File: config.mk
export PLATFORM = asap7
export DESIGN_NAME = alu_issue_stage
export DESIGN_NICKNAME = d
export VERILOG_FILES = /design/src/rtl/alu_issue_stage.sv
export SDC_FILE = /design/constraint.sdc
export NUM_CORES = 1
export LEC_CHECK = 0
export BUFFER_PORTS_ARGS = -buffer_cell BUFx4_ASAP7_75t_R
export CORE_MARGIN = 1
export CORE_UTILIZATION = 60
export CORNER = TC
export CTS_CLUSTER_DIAMETER = 25
export DETAILED_ROUTE_END_ITERATION = 8
export PLACE_DENSITY = 0.86
export SYNTH_ARGS = -nofsm -noshare
export SYNTH_HDL_FRONTEND = slang
export SYNTH_SLANG_ARGS = --single-unit
File: constraint.sdc
# times in ps, capacitances in fF
create_clock -name clk -period 400 [get_ports clk]
set_clock_uncertainty 20 [all_clocks]
set_input_delay 20 -clock clk [delete_from_list [all_inputs] [get_ports clk]]
set_output_delay 20 -clock clk [all_outputs]
set_load 1 [all_outputs]
File: src/rtl/alu_issue_stage.sv
// alu_issue_stage: two-stage issue/retire pipeline around an external
// combinational 32-bit ALU.
//
// Ports
//   clk, reset                  clock, synchronous active-high reset
//   instr_valid / instr_ready   instruction handshake
//   instr_opcode, instr_rd, instr_rs1, instr_rs2, instr_use_imm, instr_imm
//                               instruction fields (register-addressed)
//   operandA, operandB, opcode  ALU inputs, driven from the EX register
//   result, zero_flag, carry_out
//                               ALU outputs, captured into the RET register
//   res_valid / res_ready       retire stream handshake
//   res_rd, res_data            retiring destination and value
//   flag_zero, flag_carry       sticky flags of the last retired instruction
module alu_issue_stage #(
    parameter int  NUM_REGS = 8,
    localparam int AW       = $clog2(NUM_REGS)
) (
    input  logic          clk,
    input  logic          reset,
    input  logic          instr_valid,
    output logic          instr_ready,
    input  logic [2:0]    instr_opcode,
    input  logic [AW-1:0] instr_rd,
    input  logic [AW-1:0] instr_rs1,
    input  logic [AW-1:0] instr_rs2,
    input  logic          instr_use_imm,
    input  logic [31:0]   instr_imm,
    output logic [31:0]   operandA,
    output logic [31:0]   operandB,
    output logic [2:0]    opcode,
    input  logic [31:0]   result,
    input  logic          zero_flag,
    input  logic          carry_out,
    output logic          res_valid,
    input  logic          res_ready,
    output logic [AW-1:0] res_rd,
    output logic [31:0]   res_data,
    output logic          flag_zero,
    output logic          flag_carry
);

    localparam int DATA_W = 32;

    logic [DATA_W-1:0] regs [NUM_REGS];

    logic              vld_p1;
    logic [DATA_W-1:0] op_a_p1;
    logic [DATA_W-1:0] op_b_p1;
    logic [2:0]        opc_p1;
    logic [AW-1:0]     rd_p1;

    logic              vld_p2;
    logic [AW-1:0]     rd_p2;
    logic [DATA_W-1:0] data_p2;
    logic              zero_p2;
    logic              carry_p2;

    logic              adv_p1;
    logic              adv_p2;
    logic              accept;
    logic              retire;
    logic [DATA_W-1:0] src_a;
    logic [DATA_W-1:0] src_b;

    // Youngest producer wins: EX result first, then the RET value (even when it
    // retires on this same edge, its regfile write is not yet visible).
    function automatic logic [DATA_W-1:0] read_src(input logic [AW-1:0] rs);
        if (rs == '0)
            return '0;
        else if (vld_p1 && rd_p1 == rs)
            return result;
        else if (vld_p2 && rd_p2 == rs)
            return data_p2;
        else
            return regs[rs];
    endfunction

    assign adv_p2      = !vld_p2 || res_ready;
    assign adv_p1      = !vld_p1 || adv_p2;
    assign instr_ready = adv_p1 && !reset;
    assign accept      = instr_valid && instr_ready;
    assign retire      = vld_p2 && res_ready;

    always_comb begin
        src_a = read_src(instr_rs1);
        src_b = instr_use_imm ? instr_imm : read_src(instr_rs2);
    end

    // ---- issue -> EX (p1) ----
    always_ff @(posedge clk) begin
        if (reset) begin
            vld_p1  <= 1'b0;
            op_a_p1 <= '0;
            op_b_p1 <= '0;
            opc_p1  <= '0;
            rd_p1   <= '0;
        end else if (adv_p1) begin
            vld_p1 <= accept;
            if (accept) begin
                op_a_p1 <= src_a;
                op_b_p1 <= src_b;
                opc_p1  <= instr_opcode;
                rd_p1   <= instr_rd;
            end
        end
    end

    // ---- EX -> RET (p2) ----
    always_ff @(posedge clk) begin
        if (reset) begin
            vld_p2   <= 1'b0;
            rd_p2    <= '0;
            data_p2  <= '0;
            zero_p2  <= 1'b0;
            carry_p2 <= 1'b0;
        end else if (adv_p2) begin
            vld_p2 <= vld_p1;
            if (vld_p1) begin
                rd_p2    <= rd_p1;
                data_p2  <= result;
                zero_p2  <= zero_flag;
                carry_p2 <= carry_out;
            end
        end
    end

    // ---- RET -> register file / flags ----
    always_ff @(posedge clk) begin
        if (reset) begin
            for (int i = 0; i < NUM_REGS; i++)
                regs[i] <= '0;
            flag_zero  <= 1'b0;
            flag_carry <= 1'b0;
        end else if (retire) begin
            if (rd_p2 != '0)
                regs[rd_p2] <= data_p2;
            flag_zero  <= zero_p2;
            flag_carry <= carry_p2;
        end
    end

    assign operandA  = op_a_p1;
    assign operandB  = op_b_p1;
    assign opcode    = opc_p1;
    assign res_valid = vld_p2;
    assign res_rd    = rd_p2;
    assign res_data  = data_p2;

endmodule

Yosys cells after proc, flatten, opt, wreduce, memory -nomap -nowiden
Memory sizes are Yosys's and may differ from the RTL's.
Cells that the tools add are included.
W data, S select, Z words.
- equality and inequality tests: 4
- muxes and demuxes: 16
- reductions and logical operators: 18
- operators with widths (kind ; count):
    $mux W32 ; 8
    $reduce_or A32 Y1 ; 1
    $eq A3 B3 Y1 ; 4
    $logic_and A1 B1 Y1 ; 7
    $mux W1 ; 7
    $logic_not A3 Y1 ; 2
    $reduce_and A2 Y1 ; 2
    $logic_not A1 Y1 ; 3
    $mux W3 ; 1
    $reduce_bool A3 Y1 ; 1
    $logic_or A1 B1 Y1 ; 2
- register bits: 111
- memory bits (writable): 256
- input bits: 83
- output and inout port bits: 106
- word-level logic and storage cells: 51
- memories kept: 1
- memories (name ; words ; width ; rd ports ; clocked after Yosys merged registers in ; write ports ; line ; source):
    regs ; 8 ; 32 ; 2 ; 0 ; 8 ; 45 ; logic [DATA_W-1:0] regs [NUM_REGS];

Longest topological paths before layout
Gate-level depths: netlist of run 1.
- depth after elaboration: 7
- gate-level depth with buffers: 8
- depth with buffers taken out: 5

Least setup slack after synthesis of run 1
No wires, ideal clock.
- kind: register -> register
- from: register rd_p2[2], in the netlist res_rd[2]
- to: register op_b_p1[1], in the netlist operandB[1]
- setup time: 20.1 ps
- data arrival time: 264.3 ps
- data required time: 359.9 ps
- setup slack: 95.6 ps
- stages on the path, launching flop included: 8
- buffers on the path: 2
- clock period less this slack: 304.4 ps
- cells stage by stage: DFFHQNx1 > BUFx3 > XOR2x2 > AND4x1 > BUFx2 > AO221x1 > OR2x2 > OA211x2
- word-level cells in the longest chain between the ends: 6
- ends and longest elaborated chain (element ; line ; source):
    start, declared ; 54 ; logic [AW-1:0] rd_p2;
    start signal, assigned ; 120 ; rd_p2 <= rd_p1;
    $eq A3 B3 Y1 ; 73 ; else if (vld_p2 && rd_p2 == rs)
    $logic_and A1 B1 Y1 ; 73 ;
    $mux W32 ; 73 ;
    $mux W32 ; 71 ; else if (vld_p1 && rd_p1 == rs)
    $mux W32 ; 69 ; if (rs == '0)
    $mux W32 ; 87 ; src_b = instr_use_imm ? instr_imm : read_src(instr_rs2);
    end signal, assigned ; 102 ; op_b_p1 <= src_b;
    end, declared ; 49 ; logic [DATA_W-1:0] op_b_p1;
Every way passes these cells.
A chain may end at the register's enable or synchronous reset.

Worst setup path after layout of run 1
- from: register rd_p1[1]
- to: register op_a_p1[12], in the netlist operandA[12]
- word-level cells in the longest chain between the ends: 4
- ends and longest elaborated chain (element ; line ; source):
    start, declared ; 51 ; logic [AW-1:0] rd_p1;
    start signal, assigned ; 104 ; rd_p1 <= instr_rd;
    $eq A3 B3 Y1 ; 71 ;
    $logic_and A1 B1 Y1 ; 71 ;
    $mux W32 ; 71 ;
    $mux W32 ; 69 ;
    end signal, assigned ; 101 ; op_a_p1 <= src_a;
    end, declared ; 48 ; logic [DATA_W-1:0] op_a_p1;
Every way passes these cells.

==> results of run 1 <==
[path summary, 6_finish.rpt]
check	to	slack (ps)	cells past startpoint
hold / removal	opcode[0]$_SDFFE_PP0P_	4	6
setup reg to reg	operandA[12]$_SDFFE_PP0P_	30	6
setup / recovery	operandA[12]$_SDFFE_PP0P_	30	6
hold reg to reg	regs[1][25]$_SDFFCE_PN0P_	43	2
[flip-flops by register name, summed over array words and instances, names as in the netlist]
register and cells:
regs 224, operandA 32, operandB 32, res_data 32, opcode 3, rd_p1 3, res_rd 3, carry_p2 1
flag_carry 1, flag_zero 1, res_valid 1, vld_p1 1, zero_p2 1
[cell families (layout without fill, tap and decap cells)]
logic type / after synthesis / in the layout
compound gates: 851 / 851
flops: 335 / 335
buf+inv: 528 / 761
xor+xnor: 10 / 10
simple gates: 661 / 661
[layer usage]
| layer | part of all wire (%) | global-route usage [%] | up-vias | routed length (um) |
|---|---|---|---|---|
| M6 | 0.024 | 0 | 0 | 2 |
| M7 | 0 | 0 | - | 0 |
| M1 | - | - | 8865 | - |
| M5 | 3.0 | 2.86 | 8 | 243 |
| M4 | 19 | 5.60 | 304 | 1540 |
| M2 | 29 | 37.1 | 13069 | 2410 |
| M3 | 49 | 34.2 | 2680 | 4010 |
[layout by cell type (no fill, tap or decap), types with 2 or more instances in the layout]
cell,instances
AND2x2,68
AND3x1,41
AND4x1,5
AO21x1,72
AO221x1,128
AOI21x1,2
BUFx10,2
BUFx16f,18
BUFx2,225
BUFx24,3
BUFx3,43
BUFx4,188
BUFx4f,3
BUFx6f,24
BUFx8,3
DFFHQNx1,335
INVx1,244
INVx3,4
NAND2x1,200
NOR2x1,6
NOR3x1,3
OA211x2,263
OA21x2,66
OA33x2,32
OAI21x1,288
OR2x2,69
OR3x1,263
OR4x1,2
XNOR2x1,3
XNOR2x2,5
XOR2x2,2
[where the power goes]
part,switching (mW),internal [mW]
Sequential,0.0403,1.02
Combinational,0.210,0.226
Clock,0.378,0.447
Total,0.629,1.70
[worst max-delay path, stage by stage, from the launching register on]
cell and delay [ps]:
DFFHQNx1 68, XNOR2x2 43, OR4x1 91, BUFx6f 53, OAI21x1 13, AO221x1 25
OA211x2 27
[per-stage QoR]
stage / utilization (%) / setup WS [ps] / instances
3_5_place_dp: 62.6 / 45.2 / 2521
4_1_cts: 67.8 / 42.5 / 2777
3_3_place_gp: 62.6 / 51.0 / 2521
2_1_floorplan: - / 95.6 / 2385
6_report: 67.9 / 30.5 / 2780
5_1_grt: 67.9 / 30.5 / 2780
[timing repair]
action,in CTS,in global routing
hold buffers,220,3
endpoints found under the hold margin,108,3
setup endpoints to repair,0,0
resized for setup,0,0
[cell type report]
type / instances / area [sq um] / area share, %
inverters: 246 / 10.8 / 3.31
repair buffers: 479 / 42.9 / 13.2
multi-input cells: 1522 / 161 / 49.3
clock buffers: 30 / 8.31 / 2.55
well taps: 162 / 4.72 / 1.45
clock inverters: 6 / 0.846 / 0.259
flip-flops and latches: 335 / 97.7 / 29.9
[Yosys cell counts (2+ instances only)]
library cell / count / area share [%]
DFFHQNx1: 335 / 33
OAI21x1: 288 / 12
OA211x2: 263 / 11
OR3x1: 263 / 7.9
INVx1: 245 / 3.7
BUFx2: 230 / 5.7
NAND2x1: 200 / 6.0
AO221x1: 128 / 6.4
AO21x1: 72 / 2.2
OR2x2: 69 / 2.1
AND2x2: 68 / 2.0
OA21x2: 66 / 2.3
AND3x1: 41 / 1.2
BUFx3: 34 / 1.0
OA33x2: 32 / 1.6
BUFx6f: 13 / 0.65
NOR2x1: 6 / 0.18
AND4x1: 5 / 0.17
BUFx4f: 5 / 0.20
XNOR2x2: 5 / 0.27
NOR3x1: 3 / 0.16
XNOR2x1: 3 / 0.18
AOI21x1: 2 / 0.080
OR4x1: 2 / 0.070
XOR2x2: 2 / 0.11
==> flow_metrics.py, run 1 <==
metrics = {
    "yosys": {
        "syn_nets": 2468,
        "synthArstFlopShare_pct": 0,
        "synth_ff_type": "DFFHQNx1",
        "yosys.area_share.adder_pct": 0,
        "synth_comb_area_leader": "compound AO/OA/AOI/OAI gates",
        "synth-seq-area-share_pct": 33.5,
        "synth-xor-area-share_pct": 0.565,
        "syn_avg_cell_area_sq_um": 0.122,
        "synth-seq-cells": 335,
        "ys_warn_count": 1,
        "netlist_area_sq_um": 292,
        "yosys.area_share.simple_pct": 20.0,
        "synthCells": 2385,
        "synth_compound_gate_area_share_pct": 34.6,
        "yosysUniqueCellTypes": 30,
    },
    "power": {
        "power_leakage_nw": 307,
        "peakVddDrop_v": 0.00630,
        "power_mw": 2.33,
        "powerDensity_nw_per_um2": 7130,
    },
    "clock_network": {
        "insertion_delay_ps": 93,
        "cts_tree": "done",
        "clock_sinks": 335,
        "cts_htree_levels": 1,
        "clkTransAtPathRegs_ps": 17,
        "cts_buffer_depth": 3,
        "cts-root-buf": "BUFx8",
        "cts_buffers": 20,
        "postCtsSetupRepairBufs": 0,
    },
    "floorplanning": {
        "die_w_um": 24.0,
        "die_h_um": 24.0,
        "ios": 189,
        "core_sq_um": 481,
        "die-area_sq_um": 578,
        "num_rows": 81,
        "initial_core_util_pct": 60.7,
    },
    "timing": {
        "fmax_ghz": 2.71,
        "hold_violations": 0,
        "final.setup.tns_ps": 0,
        "period_needed_ps": 370,
        "drv_slew": 22,
        "setup_violations": 0,
        "slew-limit-headroom_pct": -3.90,
        "tightest_slew_ps": 332,
        "rsz0062_at_grt": "no",
        "holdWs_ps": 3.84,
        "period_share_pct": 92.4,
    },
    "route": {
        "wl_per_cell_um": 2.95,
        "drt-vias-per-instance": 8.97,
        "dr.first_iter.drc_count": 934,
        "num_vias": 24926,
        "drc": 0,
        "ant_nets": 0,
        "firstDrtPassIters": 5,
        "routed_wirelength_mm": 8.21,
    },
    "worst_setup_path": {
        "cp-end-kind": "flip-flop",
        "worst-setup-path-type": "flip-flop to flip-flop",
        "required_ps": 454,
        "arrival_ps": 423,
        "crit_fanout": 18,
        "startpoint": "rd_p1[1]$_SDFFE_PP0P_",
        "rr_startpoint": "rd_p1[1]$_SDFFE_PP0P_",
        "setup.worst_path.start_class": "flip-flop",
    },
    "finish": {
        "fin_nets": 2687,
        "design_area_sq_um": 326,
        "fillers": 2222,
        "diodes": 0,
        "drive_gt1_share_pct": 39.1,
        "areaGrowthSynthToFinish_pct": 11.9,
    },
    "placement": {
        "gp_congestion": 0.604,
        "io_buffers": 188,
        "hpwl_mm": 4.96,
        "place_area_sq_um": 301,
    },
    "run_status": {
        "status": "complete, but fails checks",
        "violations": "slew limit",
    },
    "worst_hold_path": {
        "hold_start": "instr_opcode[0]",
        "min-delay-path-class": "primary input to flip-flop",
    },
    "flow_run": {
        "cap_violations": 0,
    },
    "global_route": {
        "groute.usage.overall_pct": 16.4,
        "grt_start_max_net_pins": 112,
        "grt_pass1_wl_mm": 12.3,
        "overflow": 0,
        "grt_pass1_vias": 22079,
    },
}
No activity file was read; power rests on OpenSTA's default activity.
==> inputs of run 2 (changes only) <==
--- a/config.mk
+++ b/config.mk
@@ -6,6 +6,7 @@
 export NUM_CORES = 1
 export LEC_CHECK = 0
 export BUFFER_PORTS_ARGS = -buffer_cell BUFx4_ASAP7_75t_R
+export CORE_ASPECT_RATIO = 1.2
 export CORE_MARGIN = 1
 export CORE_UTILIZATION = 60
 export CORNER = TC
==> flow_metrics.py, run 2 (synthesis gave the netlist of run 1 again) <==
metrics = {
    "finish": {
        "diodes": 0,
        "fin_nets": 2678,
        "layout_common_cells": "DFFHQNx1 (335), OAI21x1 (288), OA211x2 (263), OR3x1 (263), INVx1 (244)",
        "multi_input_area_sq_um": 161,
        "fillers": 2356,
        "regMostFlops": "regs",
        "drive_gt1_share_pct": 38.9,
        "final_common_cell": "DFFHQNx1",
        "seq_area_sq_um": 97.7,
        "fin_cells": 2785,
        "areaGrowthSynthToFinish_pct": 11.5,
        "largest_reg_flops": 224,
    },
    "global_route": {
        "grt_start_max_net_pins": 186,
        "groute.usage.overall_pct": 16.2,
        "overflow": 0,
        "grt_pass1_vias": 22039,
        "grt_pass1_wl_mm": 12.0,
    },
    "timing": {
        "fmax_ghz": 2.77,
        "slew-limit-headroom_pct": -18.2,
        "rsz0062_at_grt": "no",
        "final.setup.tns_ps": 0,
        "hold_violations": 0,
        "drv_slew": 83,
        "tightest_slew_ps": 378,
        "period_needed_ps": 361,
        "period_share_pct": 90.3,
        "setup_violations": 0,
    },
    "placement": {
        "hpwl_mm": 5.01,
        "io_buffers": 188,
        "dp_cells": 2546,
        "gp_congestion": 0.599,
    },
    "worst_setup_path": {
        "arrival_ps": 414,
        "required_ps": 453,
        "setup.worst_path.start_class": "flip-flop",
        "crit_fanout": 29,
        "cp-end-kind": "flip-flop",
        "worst-setup-path-type": "flip-flop to flip-flop",
    },
    "power": {
        "clkPwrFrac_pct": 32.9,
        "power_leakage_nw": 306,
        "switchingPower_uw": 604,
        "pwr-share-seq_pct": 47.7,
        "power.internal_mw": 1.63,
        "comb_power_share_pct": 19.3,
        "powerDensity_nw_per_um2": 6860,
        "swShare_pct": 27.1,
        "peakVddDrop_v": 0.00334,
        "power_mw": 2.23,
    },
    "route": {
        "ant_nets": 0,
        "num_vias": 24648,
        "dr_wl_m3_mm": 3.97,
        "routed_wirelength_mm": 7.99,
        "m4WireLength_mm": 1.33,
        "drt-vias-per-instance": 8.85,
        "firstDrtPassIters": 5,
        "dr.first_iter.drc_count": 848,
        "drc": 0,
        "wl_m2_mm": 2.38,
        "wl_per_cell_um": 2.87,
    },
    "clock_network": {
        "insertion_delay_ps": 91,
        "postCtsSetupRepairBufs": 0,
        "cts_buffer_depth": 3,
        "ctsHoldBuffers": 203,
        "cts_buffers": 19,
        "cts_htree_levels": 1,
        "cts-root-buf": "BUFx8",
        "clock_sinks": 335,
        "cts_tree": "done",
        "cts_resized": 0,
        "clkTransAtPathRegs_ps": 20,
    },
    "floorplanning": {
        "core_sq_um": 483,
        "initial_core_util_pct": 60.4,
        "die_w_um": 22.1,
        "num_rows": 89,
        "die_h_um": 26.2,
        "die-area_sq_um": 579,
        "ios": 189,
    },
    "flow_run": {
        "cap_violations": 0,
    },
    "run_status": {
        "status": "complete, but fails checks",
        "violations": "slew limit",
    },
    "worst_hold_path": {
        "min-delay-path-class": "primary input to flip-flop",
    },
}
[run 2: cell count changes in the layout (fill, tap and decap cells not counted), sizes merged]
cell | previous run | this run
BUF | 509 | 500
INV | 251 | 249
[run 2: final cells by class]
| type | count | area share, % |
|---|---|---|
| Sequential cell | 335 | 30.0 |
| Inverter | 246 | 3.32 |
| Multi-Input combinational cell | 1522 | 49.5 |
| Clock buffer | 29 | 2.21 |
| Tap cell | 178 | 1.60 |
| Clock inverter | 4 | 0.179 |
| Timing Repair Buffer | 471 | 13.1 |
[run 2: through the flow]
stage	hold slack [ps]	utilization [%]	cell area (sq um)	worst slack, ps
floorplan	8.20	-	292	95.6
CTS	0.0770	67.3	325	48.4
detailed placement	32.7	62.6	302	57.2
global placement	32.6	62.6	302	62.2
global route	0.433	67.3	325	32.4
finish	2.12	67.3	325	38.8
[run 2: layer usage]
metal | vias to the layer above | global-route usage (%) | part of all wire [%]
M1 | 8843 | - | -
M2 | 13010 | 35.6 | 30
M3 | 2487 | 34.7 | 50
M4 | 304 | 4.30 | 17
M5 | 4 | 3.73 | 3.9
M6 | 0 | 0 | 0.088
M7 | - | 0 | 0
[run 2: worst max-delay path, cell delays in order, from the launching register on]
cell and delay (ps):
DFFHQNx1 86, NOR2x1 28, OR2x2 68, BUFx6f 49
NAND2x1 22, OA211x2 30, BUFx2 18
[run 2: final timing paths]
path | end | slack, ps | cells past startpoint | start
min reg2reg | regs[1][4]$_SDFFCE_PN0P_ | 43 | 2 | regs[1][4]$_SDFFCE_PN0P_
max | res_data[14]$_SDFFE_PP0P_ | 39 | 6 | res_valid$_SDFFE_PP0P_
max reg2reg | res_data[14]$_SDFFE_PP0P_ | 39 | 6 | res_valid$_SDFFE_PP0P_
min | res_data[28]$_SDFFE_PP0P_ | 2 | 5 | result[28]
[run 2: power by group through the flow]
stage / sequential [mW] / combinational (mW) / clock (mW)
final: 1.06 / 0.431 / 0.734
after global routing: 1.06 / 0.444 / 0.756
after CTS: 1.07 / 0.423 / 0.729
after detailed placement: 1.10 / 0.386 / 0
after global placement: 1.10 / 0.383 / 0
after floorplan: 1.07 / 0.323 / 0
==> inputs of run 3 (changes only) <==
==> constraint.sdc (replaced) <==
# times in ps, capacitances in fF
create_clock -name clk -period 450 [get_ports clk]
set_clock_uncertainty 20 [all_clocks]
set_input_delay 22.5 -clock clk [delete_from_list [all_inputs] [get_ports clk]]
set_output_delay 22.5 -clock clk [all_outputs]
set_load 1 [all_outputs]
==> flow_metrics.py, run 3 (synthesis gave the netlist of run 1 again) <==
metrics = {
    "timing": {
        "rsz0062_at_grt": "no",
        "tightest_slew_ps": 234,
        "fmax_ghz": 2.56,
        "final.setup.tns_ps": 0,
        "setup_violations": 0,
        "hold_violations": 0,
        "setup_ws_ps": 58.9,
        "slew-limit-headroom_pct": 26.8,
        "period_share_pct": 86.9,
        "period_needed_ps": 391,
        "drv_slew": 0,
    },
    "clock_network": {
        "cts_buffers": 19,
        "postCtsSetupRepairBufs": 0,
        "cts-root-buf": "BUFx8",
        "clkTransAtPathRegs_ps": 21,
        "cts_tree": "done",
        "cts_buffer_depth": 3,
        "clock_sinks": 335,
        "insertion_delay_ps": 93,
        "cts_htree_levels": 1,
    },
    "worst_setup_path": {
        "cpPeakStageDelay_ps": 89,
        "required_ps": 510,
        "crit_fanout": 32,
        "slowest_stage": "DFFHQNx1",
        "worst-setup-path-type": "flip-flop to flip-flop",
        "arrival_ps": 451,
        "cp-end-kind": "flip-flop",
        "setup.worst_path.start_class": "flip-flop",
        "crit_chain": "XNOR2x1 -> OR3x2 -> BUFx3 -> OA33x2 -> AO221x1 -> OA211x2",
    },
    "power": {
        "power_leakage_nw": 302,
        "powerDensity_nw_per_um2": 6230,
        "power_mw": 2.01,
        "peakVddDrop_v": 0.00327,
    },
    "run_status": {
        "status": "complete, no violations",
    },
    "route": {
        "dr.first_iter.drc_count": 895,
        "firstDrtPassIters": 7,
        "wl_per_cell_um": 2.99,
        "routed_wirelength_mm": 8.25,
        "ant_nets": 0,
        "drc": 0,
        "wl_m2_mm": 2.36,
        "m4WireLength_mm": 1.51,
        "num_vias": 24696,
        "dr_wl_m3_mm": 4.10,
        "highest_layer": "M7",
        "drt-vias-per-instance": 8.94,
    },
    "finish": {
        "layout_common_cells": "DFFHQNx1 (335), OAI21x1 (288), OA211x2 (263), OR3x1 (263), INVx1 (244)",
        "fin_nets": 2654,
        "areaGrowthSynthToFinish_pct": 10.9,
        "fillers": 2290,
        "seq_area_sq_um": 97.7,
        "largest_reg_flops": 224,
        "regMostFlops": "regs",
        "multi_input_area_sq_um": 161,
        "diodes": 0,
        "drive_gt1_share_pct": 38.3,
        "fin_util_pct": 67.0,
        "final_common_cell": "DFFHQNx1",
    },
    "floorplanning": {
        "ios": 189,
        "die-area_sq_um": 579,
        "die_h_um": 26.2,
        "initial_core_util_pct": 60.4,
        "core_sq_um": 483,
        "num_rows": 89,
        "die_w_um": 22.1,
    },
    "worst_hold_path": {
        "min-delay-path-class": "primary input to flip-flop",
    },
    "global_route": {
        "grt_pass1_wl_mm": 12.3,
        "overflow": 0,
        "grt_start_max_net_pins": 184,
        "groute.usage.overall_pct": 16.7,
        "grt_pass1_vias": 22008,
    },
    "placement": {
        "gp_congestion": 0.581,
        "hpwl_mm": 4.89,
        "place_ws_ps": 73.2,
        "io_buffers": 188,
    },
    "flow_run": {
        "cap_violations": 0,
    },
}
==> run 3: cell types whose count changed in the layout (fill, tap and decap cells not counted) <==
cell and change:
CKINVDCx5p33 +1, BUFx10 +1, BUFx3 -9, BUFx2 -8, CKINVDCx8 -1, INVx3 +1, BUFx6f -10, INVx6 -1
BUFx24 +2
==> run 3: routing by layer <==
metal / up-vias / global-route usage (%)
M6: 2 / 0
M3: 2714 / 36.0
M4: 282 / 4.47
M1: 8795 / -
M2: 12901 / 37.2
M5: 2 / 3.44
M7: - / 0.0874
==> run 3: final cells by class <==
type | instances | area share (%)
Multi-Input combinational cell | 1522 | 49.8
Sequential cell | 335 | 30.2
Timing Repair Buffer | 447 | 12.5
Inverter | 246 | 3.34
Clock buffer | 29 | 2.37
Tap cell | 178 | 1.61
Clock inverter | 4 | 0.167
==> run 3: path summary, 6_finish.rpt <==
kind	start	end	slack (ps)	cells after the start
worst max-delay path	res_rd[2]$_SDFFE_PP0P_	operandA[15]$_SDFFE_PP0P_	59	6
worst min-delay path	result[12]	res_data[12]$_SDFFE_PP0P_	2	5
worst max register to register	res_rd[2]$_SDFFE_PP0P_	operandA[15]$_SDFFE_PP0P_	59	6
worst min register to register	regs[1][12]$_SDFFCE_PN0P_	regs[1][12]$_SDFFCE_PN0P_	43	2
==> run 3: report_power, final <==
part | switching [mW] | internal (mW) | total [mW]
combinational | 0.185 | 0.198 | 0.384
sequential | 0.0365 | 0.910 | 0.947
clock | 0.322 | 0.361 | 0.683
total | 0.543 | 1.47 | 2.01
==> run 3: what timing repair did <==
| action | in CTS | in global routing |
|---|---|---|
| resized for setup | 0 | 0 |
| hold buffers | 199 | 1 |
| endpoints found under the hold margin | 108 | 50 |
==> run 3: per-stage QoR <==
stage / area [sq um] / cells / hold slack [ps]
2_1_floorplan: 292 / 2385 / 10.7
3_3_place_gp: 300 / 2527 / 35.0
3_5_place_dp: 300 / 2527 / 35.6
4_1_cts: 323 / 2759 / 0.0446
5_1_grt: 323 / 2761 / 0.00545
6_report: 323 / 2761 / 2.18
==> run 3: critical path, delay by kind of cell, from the launching register on <==
family	cells	cell delay [ps]
AND/OR/NAND/NOR	1	40
AO/OA/AOI/OAI	3	129
flip-flops	1	89
XOR/XNOR	1	35
buffers and inverters	1	47
